<file path="src/rtl/awg_pkg.sv">
// Shared state encoding, sweep-mode constants and datapath widths for the AWG
// sweep controller and its dwell timer.
package awg_pkg;
    localparam int FREQ_W  = 12;
    localparam int AMP_W   = 3;
    localparam int PHASE_W = 8;
    localparam int DWELL_W = 16;

    typedef enum logic [1:0] {
        ST_IDLE  = 2'd0,
        ST_ARMED = 2'd1,
        ST_SWEEP = 2'd2,
        ST_DONE  = 2'd3
    } awg_state_e;

    localparam logic [1:0] MODE_SINGLE = 2'd0;
    localparam logic [1:0] MODE_REPEAT = 2'd1;
    localparam logic [1:0] MODE_TRI    = 2'd2;
endpackage

</file>
<file path="src/rtl/awg_sweep_ctrl_if.sv">
// Configuration handshake bus: the host offers a sweep description with
// cfg_valid, and the controller accepts it while cfg_ready is high.
interface awg_sweep_ctrl_if;
    import awg_pkg::*;

    logic               cfg_valid;
    logic               cfg_ready;
    logic [FREQ_W-1:0]  cfg_f_start;
    logic [FREQ_W-1:0]  cfg_f_stop;
    logic [FREQ_W-1:0]  cfg_f_step;
    logic [DWELL_W-1:0] cfg_dwell;
    logic [1:0]         cfg_mode;
    logic [AMP_W-1:0]   cfg_amp;
    logic [PHASE_W-1:0] cfg_phase;

    modport master (
        output cfg_valid, cfg_f_start, cfg_f_stop, cfg_f_step, cfg_dwell,
               cfg_mode, cfg_amp, cfg_phase,
        input  cfg_ready
    );

    modport slave (
        input  cfg_valid, cfg_f_start, cfg_f_stop, cfg_f_step, cfg_dwell,
               cfg_mode, cfg_amp, cfg_phase,
        output cfg_ready
    );
endinterface

</file>
<file path="src/rtl/awg_dwell_timer.sv">
// Dwell down-counter: load sets the hold length, count decrements it, and
// expire marks the last cycle of the current frequency.
module awg_dwell_timer
    import awg_pkg::*;
(
    input  logic               clk,
    input  logic               rst,
    input  logic               load,
    input  logic [DWELL_W-1:0] load_val,
    input  logic               count,
    output logic               expire
);
    logic [DWELL_W-1:0] cnt;

    always_ff @(posedge clk or posedge rst) begin
        if (rst) begin
            cnt <= '0;
        end else if (load) begin
            cnt <= load_val;
        end else if (count && (cnt != '0)) begin
            cnt <= cnt - DWELL_W'(1);
        end
    end

    assign expire = (cnt == '0);
endmodule

</file>
<file path="src/rtl/awg_sweep_ctrl.sv">
// Frequency sweep sequencer for a waveform generator: accepts a sweep config,
// then steps freq between f_start and f_stop in single, repeat or triangle mode.
module awg_sweep_ctrl
    import awg_pkg::*;
(
    input  logic                clk,
    input  logic                rst,
    awg_sweep_ctrl_if.slave     cfg,
    input  logic                start,
    input  logic                abort,
    output logic                en,
    output logic [FREQ_W-1:0]   freq,
    output logic [AMP_W-1:0]    amp,
    output logic [PHASE_W-1:0]  phase,
    output logic                busy,
    output logic                done
);
    awg_state_e         state, state_nxt;
    logic [FREQ_W-1:0]  f_start_q, f_stop_q, f_step_q;
    logic [DWELL_W-1:0] dwell_q;
    logic [1:0]         mode_q;
    logic [AMP_W-1:0]   amp_q;
    logic [PHASE_W-1:0] phase_q;
    logic               cfg_ready_q;
    logic               dir_dn, dir_dn_nxt;
    logic [FREQ_W-1:0]  freq_nxt;
    logic               en_nxt, busy_nxt, done_nxt, cfg_ready_nxt;
    logic [AMP_W-1:0]   amp_nxt;
    logic [PHASE_W-1:0] phase_nxt;
    logic               hs, expire, tmr_load;
    logic               degenerate, at_top, at_bottom, single;

    // Upward step computed one bit wide so a large step cannot wrap past f_stop.
    function automatic logic [FREQ_W-1:0] step_up(input logic [FREQ_W-1:0] f,
                                                  input logic [FREQ_W-1:0] step,
                                                  input logic [FREQ_W-1:0] ceil_f);
        logic [FREQ_W:0] nxt;
        nxt = {1'b0, f} + {1'b0, step};
        return (nxt >= {1'b0, ceil_f}) ? ceil_f : nxt[FREQ_W-1:0];
    endfunction

    function automatic logic [FREQ_W-1:0] step_dn(input logic [FREQ_W-1:0] f,
                                                  input logic [FREQ_W-1:0] step,
                                                  input logic [FREQ_W-1:0] floor_f);
        logic signed [FREQ_W:0] nxt;
        nxt = $signed({1'b0, f}) - $signed({1'b0, step});
        return (nxt <= $signed({1'b0, floor_f})) ? floor_f : nxt[FREQ_W-1:0];
    endfunction

    assign hs            = cfg.cfg_valid && cfg_ready_q;
    assign cfg.cfg_ready = cfg_ready_q;
    assign degenerate    = (f_stop_q <= f_start_q);
    assign at_top        = !dir_dn && (freq >= f_stop_q);
    assign at_bottom     = dir_dn && (freq <= f_start_q);
    assign single        = (mode_q != MODE_REPEAT) && (mode_q != MODE_TRI);

    always_ff @(posedge clk or posedge rst) begin
        if (rst) begin
            f_start_q <= '0;
            f_stop_q  <= '0;
            f_step_q  <= '0;
            dwell_q   <= '0;
            mode_q    <= MODE_SINGLE;
            amp_q     <= '0;
            phase_q   <= '0;
        end else if (hs) begin
            f_start_q <= cfg.cfg_f_start;
            f_stop_q  <= cfg.cfg_f_stop;
            f_step_q  <= (cfg.cfg_f_step == '0) ? FREQ_W'(1) : cfg.cfg_f_step;
            dwell_q   <= cfg.cfg_dwell;
            mode_q    <= cfg.cfg_mode;
            amp_q     <= cfg.cfg_amp;
            phase_q   <= cfg.cfg_phase;
        end
    end

    always_ff @(posedge clk or posedge rst) begin
        if (rst) state <= ST_IDLE;
        else     state <= state_nxt;
    end

    always_comb begin
        state_nxt = state;
        case (state)
            ST_IDLE:  if (hs) state_nxt = ST_ARMED;
            ST_ARMED: if (!hs && start && !abort) state_nxt = ST_SWEEP;
            ST_SWEEP: begin
                if (abort) state_nxt = ST_ARMED;
                else if (expire && at_top && single) state_nxt = ST_DONE;
            end
            ST_DONE:  state_nxt = ST_ARMED;
            default:  state_nxt = ST_IDLE;
        endcase
    end

    // Frequency walk: reload the dwell timer on entry and at every frequency change.
    always_comb begin
        freq_nxt   = freq;
        dir_dn_nxt = dir_dn;
        tmr_load   = 1'b0;
        if (state_nxt != ST_SWEEP) begin
            freq_nxt   = '0;
            dir_dn_nxt = 1'b0;
        end else if (state != ST_SWEEP) begin
            freq_nxt   = f_start_q;
            dir_dn_nxt = 1'b0;
            tmr_load   = 1'b1;
        end else if (expire) begin
            tmr_load = 1'b1;
            if (degenerate) begin
                freq_nxt = f_start_q;
            end else if (at_top) begin
                if (mode_q == MODE_TRI) begin
                    dir_dn_nxt = 1'b1;
                    freq_nxt   = step_dn(freq, f_step_q, f_start_q);
                end else begin
                    freq_nxt = f_start_q;
                end
            end else if (at_bottom) begin
                dir_dn_nxt = 1'b0;
                freq_nxt   = step_up(freq, f_step_q, f_stop_q);
            end else if (dir_dn) begin
                freq_nxt = step_dn(freq, f_step_q, f_start_q);
            end else begin
                freq_nxt = step_up(freq, f_step_q, f_stop_q);
            end
        end
    end

    always_comb begin
        en_nxt        = (state_nxt == ST_SWEEP);
        busy_nxt      = (state_nxt == ST_SWEEP);
        done_nxt      = (state_nxt == ST_DONE);
        cfg_ready_nxt = (state_nxt == ST_IDLE) || (state_nxt == ST_ARMED);
        amp_nxt       = en_nxt ? amp_q : AMP_W'(1);
        phase_nxt     = en_nxt ? phase_q : '0;
    end

    always_ff @(posedge clk or posedge rst) begin
        if (rst) begin
            freq        <= '0;
            dir_dn      <= 1'b0;
            en          <= 1'b0;
            busy        <= 1'b0;
            done        <= 1'b0;
            amp         <= AMP_W'(1);
            phase       <= '0;
            cfg_ready_q <= 1'b1;
        end else begin
            freq        <= freq_nxt;
            dir_dn      <= dir_dn_nxt;
            en          <= en_nxt;
            busy        <= busy_nxt;
            done        <= done_nxt;
            amp         <= amp_nxt;
            phase       <= phase_nxt;
            cfg_ready_q <= cfg_ready_nxt;
        end
    end

    awg_dwell_timer u_dwell (
        .clk      (clk),
        .rst      (rst),
        .load     (tmr_load),
        .load_val (dwell_q),
        .count    (state == ST_SWEEP),
        .expire   (expire)
    );
endmodule

</file>
<file path="src/flat_wrapper.sv">
// flat-port wrapper written by rule: the top's interface ports become plain ports
module awg_sweep_ctrl_flat import awg_pkg::*;
  (clk, rst, start, abort, en, freq, amp, phase, busy, done, cfg_cfg_valid, cfg_cfg_f_start, cfg_cfg_f_stop, cfg_cfg_f_step, cfg_cfg_dwell, cfg_cfg_mode, cfg_cfg_amp, cfg_cfg_phase, cfg_cfg_ready);
  awg_sweep_ctrl_if cfg_i ();
  input  logic clk;
  input  logic rst;
  input  logic start;
  input  logic abort;
  output logic en;
  output logic [FREQ_W-1:0] freq;
  output logic [AMP_W-1:0] amp;
  output logic [PHASE_W-1:0] phase;
  output logic busy;
  output logic done;
  input wire logic [$bits(cfg_i.cfg_valid)-1:0] cfg_cfg_valid;
  input wire logic [$bits(cfg_i.cfg_f_start)-1:0] cfg_cfg_f_start;
  input wire logic [$bits(cfg_i.cfg_f_stop)-1:0] cfg_cfg_f_stop;
  input wire logic [$bits(cfg_i.cfg_f_step)-1:0] cfg_cfg_f_step;
  input wire logic [$bits(cfg_i.cfg_dwell)-1:0] cfg_cfg_dwell;
  input wire logic [$bits(cfg_i.cfg_mode)-1:0] cfg_cfg_mode;
  input wire logic [$bits(cfg_i.cfg_amp)-1:0] cfg_cfg_amp;
  input wire logic [$bits(cfg_i.cfg_phase)-1:0] cfg_cfg_phase;
  output wire logic [$bits(cfg_i.cfg_ready)-1:0] cfg_cfg_ready;
  assign cfg_i.cfg_valid = cfg_cfg_valid;
  assign cfg_i.cfg_f_start = cfg_cfg_f_start;
  assign cfg_i.cfg_f_stop = cfg_cfg_f_stop;
  assign cfg_i.cfg_f_step = cfg_cfg_f_step;
  assign cfg_i.cfg_dwell = cfg_cfg_dwell;
  assign cfg_i.cfg_mode = cfg_cfg_mode;
  assign cfg_i.cfg_amp = cfg_cfg_amp;
  assign cfg_i.cfg_phase = cfg_cfg_phase;
  assign cfg_cfg_ready = cfg_i.cfg_ready;
  awg_sweep_ctrl u_core (.clk(clk), .rst(rst), .cfg(cfg_i), .start(start), .abort(abort), .en(en), .freq(freq), .amp(amp), .phase(phase), .busy(busy), .done(done));
endmodule
</file>
<file path="config.mk">
export PLATFORM = asap7
export DESIGN_NAME = awg_sweep_ctrl_flat
export DESIGN_NICKNAME = d
export VERILOG_FILES = /design/src/rtl/awg_pkg.sv /design/src/rtl/awg_sweep_ctrl_if.sv /design/src/rtl/awg_dwell_timer.sv /design/src/rtl/awg_sweep_ctrl.sv /design/src/flat_wrapper.sv
export SDC_FILE = /design/constraint.sdc
export NUM_CORES = 1
export LEC_CHECK = 0
export ABC_AREA = 1
export BUFFER_PORTS_ARGS = -buffer_cell BUFx2_ASAP7_75t_R
export CORE_AREA = 1.2 1.2 17.1 17.3
export CORNER = WC
export DETAILED_ROUTE_END_ITERATION = 8
export DIE_AREA = 0 0 18.3 18.5
export PLACE_DENSITY = 0.92
export RECOVER_POWER = 50
export SYNTH_ARGS = -nofsm -noshare
export SYNTH_HDL_FRONTEND = slang
export SYNTH_SLANG_ARGS = --single-unit
</file>
<file path="constraint.sdc">
# times in ps, capacitances in fF
create_clock -name clk -period 990 [get_ports clk]
set_clock_uncertainty 10 [all_clocks]
set_input_delay 148.5 -clock clk [delete_from_list [all_inputs] [get_ports clk]]
set_output_delay 148.5 -clock clk [all_outputs]
set_load 2 [all_outputs]
</file>
---- Yosys cells after proc, flatten, opt, wreduce, memory -nomap -nowiden ----
Cells that the tools add are included.
storage, ports and cells
  register bits ........................... 110
  bits of input ports ..................... 70
cells by class
  mux-type cells .......................... 30
  reductions and logical operators ........ 22
  magnitude comparators ................... 5
  add/sub/neg operators ................... 3
  equal/unequal tests ..................... 13
operators with widths
  operator               number
  $mux 12                11
  $mux 16                2
  $le 12x12->1           2
  $logic_not 16->1       1
  $reduce_bool 16->1     1
  $sub 16x1->16 const B  1
  $add 12x12->13         1
  $ge 13x12->1           1
  $le 13x13->1           1
  $sub 12x12->13         1
  $ge 12x12->1           1
  $logic_not 12->1       1
  $eq 2x2->1 const B     5
  $mux 1                 10
  $logic_and 1x1->1      9
  $mux 2                 4
  $mux 8                 1
  $pmux 2 s4             1
  $ne 2x2->1 const B     3
  $eq 2x1->1 const B     2
  $logic_not 2->1        2
  $ne 4x4->1 const B     1
  $reduce_and 4->1       1
  $reduce_bool 4->1      1
  other kinds (7)        9

---- Depth between registers and ports, before layout ----
Gate-level depths: netlist of run 1.
  depth after elaboration ................. 10
  gate-level depth with buffers ........... 20
  gate-level depth less buffers ........... 18

---- Cells and area by module ----
A second synthesis of run 1 with hierarchy kept.
unflattened totals
  cell total of the unflattened synthesis .. 1,253
  area, all modules ....................... 153.848 um2
modules (own cells, without submodules)
  module           area each (um2)  instances  cells each  sequential area each (um2)
  awg_sweep_ctrl   133.217          1          1,095       35.634
  awg_dwell_timer  20.631           1          158         6.065

---- Worst setup path before layout of run 1 ----
OpenSTA, ideal clock, no wires.
  path type ............................... register to register
  start point ............................. reg u_core.freq[1]
  end point ............................... reg u_core.freq[1]
  setup time .............................. 35.7 ps
  buffers on the path ..................... 2
  arrival time ............................ 774.1 ps
  period minus slack after synthesis ...... 819.8 ps
  cell stages (with the launch flop) ...... 20
  path slack .............................. 170.2 ps
  cells stage by stage .................... DFFASRHQNx1 > BUFx2 > INVx2 > FAx1 > INVx1 > OAI21x1 > AOI21x1 > NAND2x1 > AOI21x1 > OAI21x1 > NAND2x1 > NAND2x2 > OAI21x1 > NOR2x1 > OAI21x1 > BUFx12f > NAND3x2 > AOI21x1 > OAI21x1 > NAND2x2
between the ends
  word-level cells in the longest chain between the ends .. 10
RTL lines
  element                                                  RTL line                                    source
  from (decl)                                              awg_sweep_ctrl.sv:12                        output logic [FREQ_W-1:0] freq,
  from (signal assigned)                                   awg_sweep_ctrl.sv:150                       freq <= freq_nxt;
  $add 12x12->13 / $sub 12x12->13 (equally long branches)  awg_sweep_ctrl.sv:38, awg_sweep_ctrl.sv:46
  $ge 13x12->1 / $le 13x13->1 (equally long branches)      awg_sweep_ctrl.sv:39, awg_sweep_ctrl.sv:47
  $mux 12 (on tied branches)                               awg_sweep_ctrl.sv:39, awg_sweep_ctrl.sv:47
  $mux 12                                                  awg_sweep_ctrl.sv:122                       end else if (dir_dn) begin
  $mux 12                                                  awg_sweep_ctrl.sv:119                       end else if (at_bottom) begin
  $mux 12                                                  awg_sweep_ctrl.sv:112                       end else if (at_top) begin
  $mux 12                                                  awg_sweep_ctrl.sv:110                       if (degenerate) begin
  $mux 12                                                  awg_sweep_ctrl.sv:108                       end else if (expire) begin
  $mux 12                                                  awg_sweep_ctrl.sv:104                       end else if (state != ST_SWEEP) begin
  $mux 12                                                  awg_sweep_ctrl.sv:101                       if (state_nxt != ST_SWEEP) begin
Parallel ways exist; a longest one is shown, timed or not. The select of a mux whose other input is x is not followed.
A chain may end at the register's enable or synchronous reset.

---- Worst setup path after layout of run 1 ----
  start point ............................. reg u_core.f_step_q[0]
  end point ............................... reg u_core.freq[7]
between the ends
  word-level cells in the longest chain between the ends .. 10
RTL lines
  element                                                  RTL line                                    source
  from (decl)                                              awg_sweep_ctrl.sv:19                        logic [FREQ_W-1:0] f_start_q, f_stop_q, f_step_q;
  from (signal assigned)                                   awg_sweep_ctrl.sv:69                        f_step_q <= (cfg.cfg_f_step == '0) ? FREQ_W'(1) : cfg.cfg_f_step;
  $add 12x12->13 / $sub 12x12->13 (equally long branches)  awg_sweep_ctrl.sv:38, awg_sweep_ctrl.sv:46
  $ge 13x12->1 / $le 13x13->1 (equally long branches)      awg_sweep_ctrl.sv:39, awg_sweep_ctrl.sv:47
  $mux 12 (on tied branches)                               awg_sweep_ctrl.sv:39, awg_sweep_ctrl.sv:47
  $mux 12                                                  awg_sweep_ctrl.sv:122
  $mux 12                                                  awg_sweep_ctrl.sv:119
  $mux 12 *                                                awg_sweep_ctrl.sv:112
  $mux 12 *                                                awg_sweep_ctrl.sv:110
  $mux 12 *                                                awg_sweep_ctrl.sv:108
  $mux 12 *                                                awg_sweep_ctrl.sv:104
  $mux 12 *                                                awg_sweep_ctrl.sv:101
Every way passes the cells marked *; elsewhere a longest branch is shown, timed or not. The select of a mux whose other input is x is not followed.

==> results of run 1 <==
==> worst max-delay path: cells and delay by family (launching register included) <==
family	cells	cell delay [ps]
AND/OR/NAND/NOR	7	196
flip-flops	1	146
AO/OA/AOI/OAI	8	363
buffers and inverters	2	91
adder cells (fa/ha/maj)	1	41
==> report_power, final <==
| part | leakage (nW) | internal [mW] | switching (mW) |
|---|---|---|---|
| Clock | 33.4 | 0.0190 | 0.0421 |
| Sequential | 249 | 0.155 | 0.0656 |
| Combinational | 1260 | 0.327 | 0.537 |
==> per-stage QoR <==
stage,hold slack (ps),instance area [um2],instances
4_1_cts,53.25,166.6,1530
2_1_floorplan,71.72,159.1,1361
3_5_place_dp,75.54,164.0,1514
3_3_place_gp,74.16,164.0,1514
6_report,54.46,166.5,1530
5_1_grt,48.60,166.5,1530
==> registers in the layout, summed over array words and instances, names as in the netlist, 2 cells and up <==
register / flops
u_core.amp: 3
u_core.amp_q: 3
u_core.dwell_q: 16
u_core.f_start_q: 12
u_core.f_step_q: 12
u_core.f_stop_q: 12
u_core.freq: 12
u_core.mode_q: 2
u_core.phase: 8
u_core.phase_q: 8
u_core.state: 2
u_core.u_dwell.cnt: 16
==> cells in the final DEF, fill, tap and decap left out, types with 4 or more instances in the layout <==
| cell type | n |
|---|---|
| NOR2x1 | 166 |
| INVx1 | 140 |
| NAND2x1 | 130 |
| OAI21x1 | 128 |
| DFFASRHQNx1 | 110 |
| TIEHIx1 | 110 |
| AOI21x1 | 108 |
| BUFx2 | 106 |
| AO21x1 | 94 |
| AND3x1 | 53 |
| AND2x2 | 46 |
| NAND3x1 | 23 |
| NOR3x1 | 20 |
| XNOR2x2 | 19 |
| XOR2x2 | 16 |
| OA21x2 | 16 |
| NAND2x2 | 15 |
| INVx2 | 13 |
| NAND3x2 | 12 |
| MAJx2 | 11 |
| BUFx4 | 9 |
| AO22x1 | 7 |
| OR3x1 | 6 |
| NOR2x2 | 6 |
| AOI22x1 | 6 |
| OA211x2 | 6 |
| BUFx3 | 4 |
==> synth_stat cells, types with 3 or more instances <==
cell type,count,area (um2)
BUFx3,13,1.137
NAND3x2,12,3.499
AOI211x1,3,0.5249
NOR2x1,166,14.52
OA211x2,6,0.6998
BUFx2,48,3.499
AO21x1,94,8.223
AO32x1,3,0.3499
OAI22x1,3,0.4374
NOR3x1,20,3.208
DFFASRHQNx1,110,41.70
XNOR2x2,19,3.047
INVx1,140,6.124
NAND2x1,130,11.37
AND4x1,3,0.3062
BUFx4f,4,0.4666
OA21x2,16,1.633
OAI21x1,128,14.93
NAND2x2,15,2.187
AND3x1,53,4.636
AOI21x1,108,12.60
AND2x2,46,4.024
OR3x1,6,0.5249
MAJx2,11,1.443
NAND3x1,23,3.689
AOI22x1,6,0.8748
NOR2x2,6,0.8748
INVx2,13,0.7582
AO22x1,7,0.9185
XOR2x2,16,2.566
BUFx6f,8,1.166
==> area by class of cell <==
type / count / area, um2
clock buffers: 9 / 0.9185
clock inverters: 7 / 1.764
fillers: 1202 / 85.51
inverters: 153 / 6.882
multi-input cells: 913 / 98.94
flip-flops and latches: 110 / 41.70
well taps: 118 / 3.441
tie cells: 110 / 4.811
repair buffers: 110 / 8.077
==> cell families after synthesis <==
group,share of synthesized area
AOI/OAI and AO/OA,0.2692
xor gates and xnor gates,0.03751
adders and majority gates,0.01200
buffers and inverters,0.08825
DFF,0.2702
other,0.0002835
and+or+nand+nor,0.3225
==> how the worst min path moves through the flow <==
stage	to	slack, ps	cells past startpoint
after floorplan	u_core.amp[0]$_DFF_PP1_	72	1
after global placement	u_core.amp[0]$_DFF_PP1_	74	1
after detailed placement	u_core.amp[0]$_DFF_PP1_	76	1
after CTS	u_core.amp_q[1]$_DFFE_PP0P_	53	2
after global routing	u_core.phase_q[0]$_DFFE_PP0P_	49	2
final	u_core.phase_q[0]$_DFFE_PP0P_	54	2
==> layer usage <==
| metal | global-route usage | wire length (um) | vias up |
|---|---|---|---|
| M7 | 0 | 0 | - |
| M6 | 0 | 0 | 0 |
| M5 | 0.02023 | 73 | 0 |
| M4 | 0.02423 | 455 | 81 |
| M3 | 0.2638 | 1772 | 940 |
| M2 | 0.2728 | 1079 | 6269 |
| M1 | - | - | 4268 |
==> impl_results.md, run 1 <==
* Layout cell share with drive strength beyond 1 at 0.2054
* Routed WL at 3380 um
* GPL Wtd Cong at 0.5991
* Setup bufs post-CTS at 0
* Slew margin rel. at -0.8969
* Synth unique cells at 43
* Violated checks: max-slew violations
* Post-route DRC at 0
* Worst path arrival time at 949 ps
* CTS tree: done
* Setup WS pre-CTS at 123.1 ps
* Max Buffers Root-to-Sink at 2
* # setup viols final at 0
* Setup WS post-layout at 101.7 ps
* Root Buffer: BUFx4
* RSZ-0062 raised after global routing: no
* DP HPWL at 2693 um
* Status: finished, violations left
* Tightest Hold Check Type: in2reg
* I/O pin total at slightly below 100
* CP Data Required Time at 1050 ps
* Pwr dens at 6891 nW/um2
* Final Core Density at 0.6607
* Final Total Pwr at 1.148 mW
* CTS sink count at 110
* Top FF cell, synth: DFFASRHQNx1
* Leakage at between 1500 and 2000 nW
* Reg-to-reg critical path startpoint: u_core.f_step_q[0]$_DFFE_PP0P_
* Total track usage at 0.1202
* Port Buffer Count at 96
* Pre-Repair DR Iteration Count at 4
* Die area at 338.6 um2
* Max_cap viols at 0
* Tcrit/Tclk final at 0.8973
* Final setup TNS at 0 ps
* Synth Area per Inst at 0.1232 um2
* # rows at 59
* IR drop worst, VDD at 2313 uV
* Fmax at 1126 MHz
* RR Endpoint: u_core.freq[7]$_DFFE_PP0P_
* Crit Path Category: reg2reg
* Final ANT Viol Nets at 0
* Vias in the first global route at 10640
* Cell Area, Synth at about 150 um2
* Core ar. at 252.0 um2
* Slew @ Worst Pin at 607.0 ps
* Post-synthesis sequential area ratio at 0.2702
* Crit path time final at 888.3 ps
* Worst Hold Launch: cfg_cfg_phase[0]
* Final nets at ~1500
* Starting DRT DRC Count at about 220
* H-tree depth at 3
* Clk Latency, worst-skew pair at 105 ps
* Final Hold Fails at 0
* CTS Hold Bufs at 0
* Die height at 18.50 um
* Worst Setup SP: u_core.f_step_q[0]$_DFFE_PP0P_
* Number of storage elements in the synthesis netlist at 110
* Synth Warn # at 1
* Total number of vias at approximately 12000
* Critical path's largest stage delay at 146 ps
* Crit Path Max Fanout at 12
* Vias/cell at 7.554
* Crit path capture type: flop
* Reg2reg setup slack at 102 ps
* Global-route wire length before repair at 5367 um
* Die X-Extent at 18.30 um
* Largest net degree at the start of global routing at 66
* Reg2Reg Depth at 18
* Area grow syn2layout at 7.928%
* Grt ovf at 0
* Crit-path most repeated cell: OAI21x1
* Worst path slowest cell: DFFASRHQNx1
* Startpoint types: flop
* Worst-path cell chain: INVx1 > NAND2x1 > FAx1 > INVx1 > OAI21x1 > AOI21x1 > NAND2x1 > AOI21x1 > OAI21x1 > NAND2x1 > NAND2x2 > NOR2x1 > NAND2x1 > OAI21x1 > OAI21x1 > AOI21x1 > OAI21x1 > NAND2x2
* Last element of the critical path: u_core.freq[7]$_DFFE_PP0P_
* Slew Limit Fails at approximately 110
* CTS resizes at 0
* Cells after Synth at roughly 1300
* Clk slew on worst S/H paths at roughly 60 ps
* Diode count at 0
* Starting density of the core at 0.6122
* CTS Buf Count at 9
* Drt wl/cell at around 2.2 um
* Async S/R FF share, synth at 1.000
Note: power is estimated with default switching activity, not from simulation.
==> run 2, diff against run 1 <==
PLACE_DENSITY = 0.79   (was 0.92)
TNS_END_PERCENT = 10   (was unset)
==> impl_results.md, run 2 (synthesis results as in run 1) <==
* Setup bufs post-CTS at 0 (unchanged)
* CTS Buf Count at 9 (unchanged)
* Final nets at 1479 (unchanged)
* Routed WL at 3359 um (-0.62%)
* Register area at 41.70 um2 (unchanged)
* CTS tree: done
* Starting DRT DRC Count at 210 (-6.3%)
* Pwr dens at 6881 nW/um2 (-0.15%)
* Reg power frac at 0.195 (+0.002)
* CTS Hold Bufs at 0 (unchanged)
* Status: finished, violations left
* Setup WS post-layout at 97.50 ps (-4.209 ps)
* Crit-path most repeated cell: OAI21x1
* CP Data Required Time at 1050 ps (about the same)
* GPL Wtd Cong at 0.5837 (-2.6%)
* Final Hold Fails at 0 (unchanged)
* Worst path arrival time at 953 ps (+4 ps)
* Violated checks: max-capacitance violations, max-slew violations
* Grt ovf at 0 (unchanged)
* Starting density of the core at 0.6122 (unchanged)
* IR drop worst, VDD at 2840 uV (+23%)
* Worst-path cell chain: INVx1 > NAND2x1 > FAx1 > INVx1 > OAI21x1 > AOI21x1 > NAND2x1 > AOI21x1 > OAI21x1 > NAND2x1 > NAND2x2 > NOR2x1 > NAND2x1 > OAI21x1 > OAI21x1 > AOI21x1 > OAI21x1 > NAND2x2
* Comb pwr share at 0.756 (+0.002)
* Crit Path Max Fanout at 12 (unchanged)
* Commonest non-fill, non-tap cell in the layout: NOR2x1
* Slew Limit Fails at 107 (-5.3%)
* # setup viols final at 0 (unchanged)
* Layout cell share with drive strength beyond 1 at 0.2061 (+0.0007082)
* H-tree depth at 3 (unchanged)
* P_sw at 0.6392 mW (-0.91%)
* RSZ-0062 raised after global routing: no
* # rows at 59 (unchanged)
* Pre-Repair DR Iteration Count at 5 (+1)
* Critical path's largest stage delay at 147 ps (about the same)
* Total track usage at 0.1189 (-0.001316)
* Tcrit/Tclk final at 0.9015 (+0.004251)
* Final ANT Viol Nets at 0 (unchanged)
* DP HPWL at 2701 um (+0.29%)
* Global-route wire length before repair at 5282 um (-1.6%)
* Worst path slowest cell: DFFASRHQNx1
* Clk Latency, worst-skew pair at 103 ps (-3 ps)
* Int Pwr at 0.5000 mW (-0.18%)
* Setup WS pre-CTS at 118.3 ps (-4.779 ps)
* Slew @ Worst Pin at 892.8 ps (+285.8 ps)
* Core ar. at 252.0 um2 (unchanged)
* Slew margin rel. at -1.790 (-0.8931)
* Root Buffer: BUFx4
* Filler cells at 1409 (+17%)
* Die X-Extent at 18.30 um (unchanged)
* Die area at 338.6 um2 (unchanged)
* Crit path time final at 892.5 ps (+4.209 ps)
* Drt wl/cell at 2.195 um (-0.62%)
* Die height at 18.50 um (unchanged)
* Post-route DRC at 0 (unchanged)
* CTS sink count at 110 (unchanged)
* Total number of vias at 11350 (-1.8%)
* Area grow syn2layout at 7.446%
* Crit path capture type: flop
* Clk slew on worst S/H paths at 54 ps (-6 ps)
* Most frequent cells in the layout: NOR2x1 (166), INVx1 (139), NAND2x1 (130)
* Leakage at 1543 nW (-0.17%)
* Startpoint types: flop
* Largest regs: u_core.dwell_q x16, u_core.u_dwell.cnt x16
* I/O pin total at 97 (unchanged)
* Sw frac at 0.5603 (-0.001817)
* Vias in the first global route at 10230 (-3.9%)
* Port Buffer Count at 96 (unchanged)
* Clock Power Share at 0.049 (-0.004)
* Vias/cell at 7.420 (-1.8%)
* Max_cap viols at 1 (+1)
* Final setup TNS at 0 ps (unchanged)
* Fmax at 1120 MHz (-0.47%)
* Final Total Pwr at 1.141 mW (-0.59%)
* CTS resizes at 0 (unchanged)
* Multi-input gate area at 98.94 um2 (unchanged)
* Diode count at 0 (unchanged)
* Tightest Hold Check Type: in2reg
* Crit Path Category: reg2reg
* Largest net degree at the start of global routing at 68 (+3.0%)
* Final Core Density at 0.6578 (-0.002950)
* Max Buffers Root-to-Sink at 2 (unchanged)
## run 2: cell types whose count changed in the layout (fill, tap and decap cells not counted)
cell          previous run  this run
BUFx3                    4         3
BUFx5                    0         1
CKINVDCx10               2         1
CKINVDCx6p67             2         0
INVx1                  140       139
INVx2                   13        14
INVx3                    0         1
INVx4                    0         1
INVx5                    1         2
## run 2: worst max-delay path: cells and delay by family (launching register included)
kind	cells	cell delay (ps)
buffers and inverters	2	92
AOI/OAI and AO/OA	8	367
adders and majority gates	1	42
DFF	1	147
and+or+nand+nor	7	192
## run 2: worst paths after layout
| path | from | endpoint | slack, ps | depth (start not counted) |
|---|---|---|---|---|
| min reg2reg | u_core.dwell_q[0]$_DFFE_PP0P_ | u_core.u_dwell.cnt[0]$_DFFE_PP0P_ | 75 | 1 |
| min in group asynchronous | rst | u_core.amp[2]$_DFF_PP0_ | 270 | 2 |
| max in group asynchronous | rst | u_core.freq[8]$_DFFE_PP0P_ | 277 | 3 |
| min | cfg_cfg_phase[4] | u_core.phase_q[4]$_DFFE_PP0P_ | 57 | 2 |
| max | u_core.f_step_q[0]$_DFFE_PP0P_ | u_core.freq[3]$_DFFE_PP0P_ | 98 | 18 |
| max reg2reg | u_core.f_step_q[0]$_DFFE_PP0P_ | u_core.freq[3]$_DFFE_PP0P_ | 98 | 18 |
## run 2: final cells by class
cell class,count,area share
flip-flops and latches,110,0.2515
clock inverters,7,0.005892
repair buffers,110,0.04890
tie cells,110,0.02902
well taps,118,0.02075
multi-input cells,913,0.5968
clock buffers,9,0.005540
inverters,153,0.04160
## run 2: through the flow
step / hold slack [ps] / instance area, um2 / std cells
6_report: 57.06 / 165.8 / 1530
5_1_grt: 49.00 / 165.8 / 1530
4_1_cts: 55.66 / 165.9 / 1530
3_5_place_dp: 74.80 / 164.0 / 1514
3_3_place_gp: 73.34 / 164.0 / 1514
2_1_floorplan: 71.72 / 159.1 / 1361
## run 2: power groups by stage
stage	Clock (mW)	Combinational [mW]	Sequential [mW]
floorplan	0	0.811	0.186
global placement	0	0.845	0.223
detailed placement	0	0.855	0.224
CTS	0.0567	0.858	0.221
global route	0.0598	0.900	0.225
finish	0.0564	0.862	0.222
## run 2: per-layer routing
layer	global-route usage	share of wire	wire, um	vias to the layer above
M2	0.2795	0.36	1198	6264
M6	0	0	0	0
M3	0.2502	0.51	1697	755
M7	0	0	0	-
M4	0.03060	0.12	399	65
M1	-	-	-	4269
M5	0.01642	0.019	63	0
==> run 3, diff against run 2 <==
CORE_AREA = 1.2 1.2 16.8 17   (was 1.2 1.2 17.1 17.3)
DIE_AREA = 0 0 18 18.2   (was 0 0 18.3 18.5)
PLACE_DENSITY = 0.82   (was 0.79)
clock period = 1068 ps   (was 990 ps; I/O delays follow)
==> impl_results.md, run 3 (synthesis results as in run 1) <==
* M3 wire length at 1647 um (-2.9%)
* Tcrit/Tclk final at 0.8853 (-0.01617)
* CTS sink count at 110 (unchanged)
* Violated checks: max-slew violations
* Final Hold Fails at 0 (unchanged)
* Core ar. at 239.3 um2 (-5.0%)
* Leakage at 1544 nW (about the same)
* Clk Latency, worst-skew pair at 106 ps (+4 ps)
* Grt ovf at 0 (unchanged)
* Slew margin rel. at -1.051 (+0.7388)
* CTS resizes at 0 (unchanged)
* RSZ-0062 raised after global routing: no
* Setup bufs post-CTS at 0 (unchanged)
* # rows at 57 (-3.4%)
* Reg-to-reg critical path startpoint: u_core.f_step_q[0]$_DFFE_PP0P_
* # setup viols final at 0 (unchanged)
* Crit path capture type: flop
* Worst path arrival time at 1009 ps (+56 ps)
* Max Buffers Root-to-Sink at 2 (unchanged)
* Slew @ Worst Pin at 656.4 ps (-236.4 ps)
* H-tree depth at 3 (unchanged)
* CP bufs+invs at 2 (unchanged)
* CTS tree: done
* Final nets at 1480 (+0.068%)
* Starting density of the core at 0.6447 (+0.03248)
* GPL Wtd Cong at 0.6095 (+4.4%)
* DP HPWL at 2672 um (-1.1%)
* Total track usage at 0.1237 (+0.004771)
* Drt wl/cell at 2.182 um (-0.61%)
* Reg2Reg Depth at 18 (unchanged)
* Final setup TNS at 0 ps (unchanged)
* Post-route cell area at 166.1 um2 (+0.21%)
* Worst hold stages at 2 (unchanged)
* Crit Path Max Fanout at 12 (unchanged)
* RR Endpoint: u_core.freq[8]$_DFFE_PP0P_
* Die X-Extent at 18 um (-1.6%)
* CTS Buf Count at 9 (unchanged)
* M2 Wirelength at 1201 um (+0.25%)
* Fmax at 1058 MHz (-5.6%)
* Port Buffer Count at 96 (unchanged)
* Routed WL at 3332 um (-0.80%)
* Global-route wire length before repair at 5237 um (-0.85%)
* Tightest Hold Check Type: in2reg
* Crit Path Category: reg2reg
* Vias/cell at 7.460 (+0.53%)
* CTS Hold Bufs at 0 (unchanged)
* Worst Hold Launch: cfg_cfg_phase[2]
* Commonest non-fill, non-tap cell in the layout: NOR2x1
* Worst Setup SP: u_core.f_step_q[0]$_DFFE_PP0P_
* Top delay family on crit path: compound AO/OA/AOI/OAI gates
* Vias in the first global route at 10190 (-0.34%)
* Crit-path most repeated cell: OAI21x1
* Placed Area at 163.9 um2 (about the same)
* Status: finished, violations left
* Max_cap viols at 0 (-1)
* Post-route DRC at 0 (unchanged)
* Pwr dens at 6367 nW/um2 (-7.5%)
* Root Buffer: BUFx4
* Largest regs: u_core.dwell_q x16, u_core.u_dwell.cnt x16
* Reg2reg setup slack at 122 ps (+25 ps)
* Die area at 327.6 um2 (-3.2%)
* Clk slew on worst S/H paths at 57 ps (+3 ps)
* Area grow syn2layout at 7.673%
* Worst-path cell chain: INVx1 > NAND2x1 > FAx1 > INVx1 > OAI21x1 > AOI21x1 > NOR2x1 > NOR2x1 > AOI21x1 > AND3x1 > NAND2x1 > NOR2x1 > NAND2x1 > OAI21x1 > OAI21x1 > AOI21x1 > OAI21x1 > NAND2x2
* I/O pin total at 97 (unchanged)
* Worst hold slack at 65.06 ps (+7.999 ps)
* Final ANT Viol Nets at 0 (unchanged)
* Startpoint types: flop
* Starting DRT DRC Count at 260 (+24%)
* Total number of vias at 11390 (+0.33%)
* Hold EP: u_core.phase_q[2]$_DFFE_PP0P_
* CP Data Required Time at 1131 ps (+81 ps)
* DR WL M4 at 399 um (unchanged)
* Diode count at 0 (unchanged)
* Most frequent cells in the layout: NOR2x1 (166), INVx1 (140), NAND2x1 (130)
* IR drop worst, VDD at 2574 uV (-9.4%)
* Pre-Repair DR Iteration Count at 4 (-1)
* Layout cell share with drive strength beyond 1 at 0.2059 (about the same)
* Uppermost layer routed: M5
* Largest net degree at the start of global routing at 50 (-26%)
* Critical path's largest stage delay at 148 ps (about the same)
* Die height at 18.20 um (-1.6%)
* Crit path time final at 945.5 ps (+53.05 ps)
* Worst path slowest cell: DFFASRHQNx1
* Slew Limit Fails at 50 (-53%)
==> run 3: metrics by stage <==
step	instances	power [mW]	setup slack (ps)	util
CTS	1527	1.052	136.1	0.6944
finish	1527	1.058	122.5	0.6941
floorplan	1361	0.9245	225.3	-
global route	1527	1.100	95.73	0.6941
global placement	1511	0.9882	170.2	0.6846
detailed placement	1511	0.9977	147.4	0.6846
==> run 3: layout make-up <==
cell class | instances | area, um2
clock buffer | 9 | 0.9185
clock inverter | 7 | 1.443
fill | 1327 | 73.21
inverter | 153 | 6.882
multi-input combinational | 913 | 98.94
sequential | 110 | 41.70
tap | 114 | 3.324
tie | 110 | 4.811
timing repair buffer | 111 | 8.121
==> run 3: how the worst max path moves through the flow <==
stage               cells after the start                    endpoint  slack [ps]
finish                                 18  u_core.freq[8]$_DFFE_PP0P_         122
global route                           18  u_core.freq[7]$_DFFE_PP0P_          96
CTS                                    18  u_core.freq[8]$_DFFE_PP0P_         136
detailed placement                     18  u_core.freq[8]$_DFFE_PP0P_         147
global placement                       18  u_core.freq[0]$_DFFE_PP0P_         170
floorplan                               1     u_core.amp[0]$_DFF_PP1_         225
==> run 3: where the power goes <==
part           internal [mW]  switching [mW]
clock network         0.0168          0.0377
registers              0.144          0.0612
logic                  0.302           0.494
==> run 3: per-layer routing <==
metal | up-vias | track usage
M7 | - | 0
M3 | 790 | 0.2500
M1 | 4268 | -
M6 | 0 | 0
M4 | 82 | 0.02408
M2 | 6251 | 0.3055
M5 | 0 | 0.02259
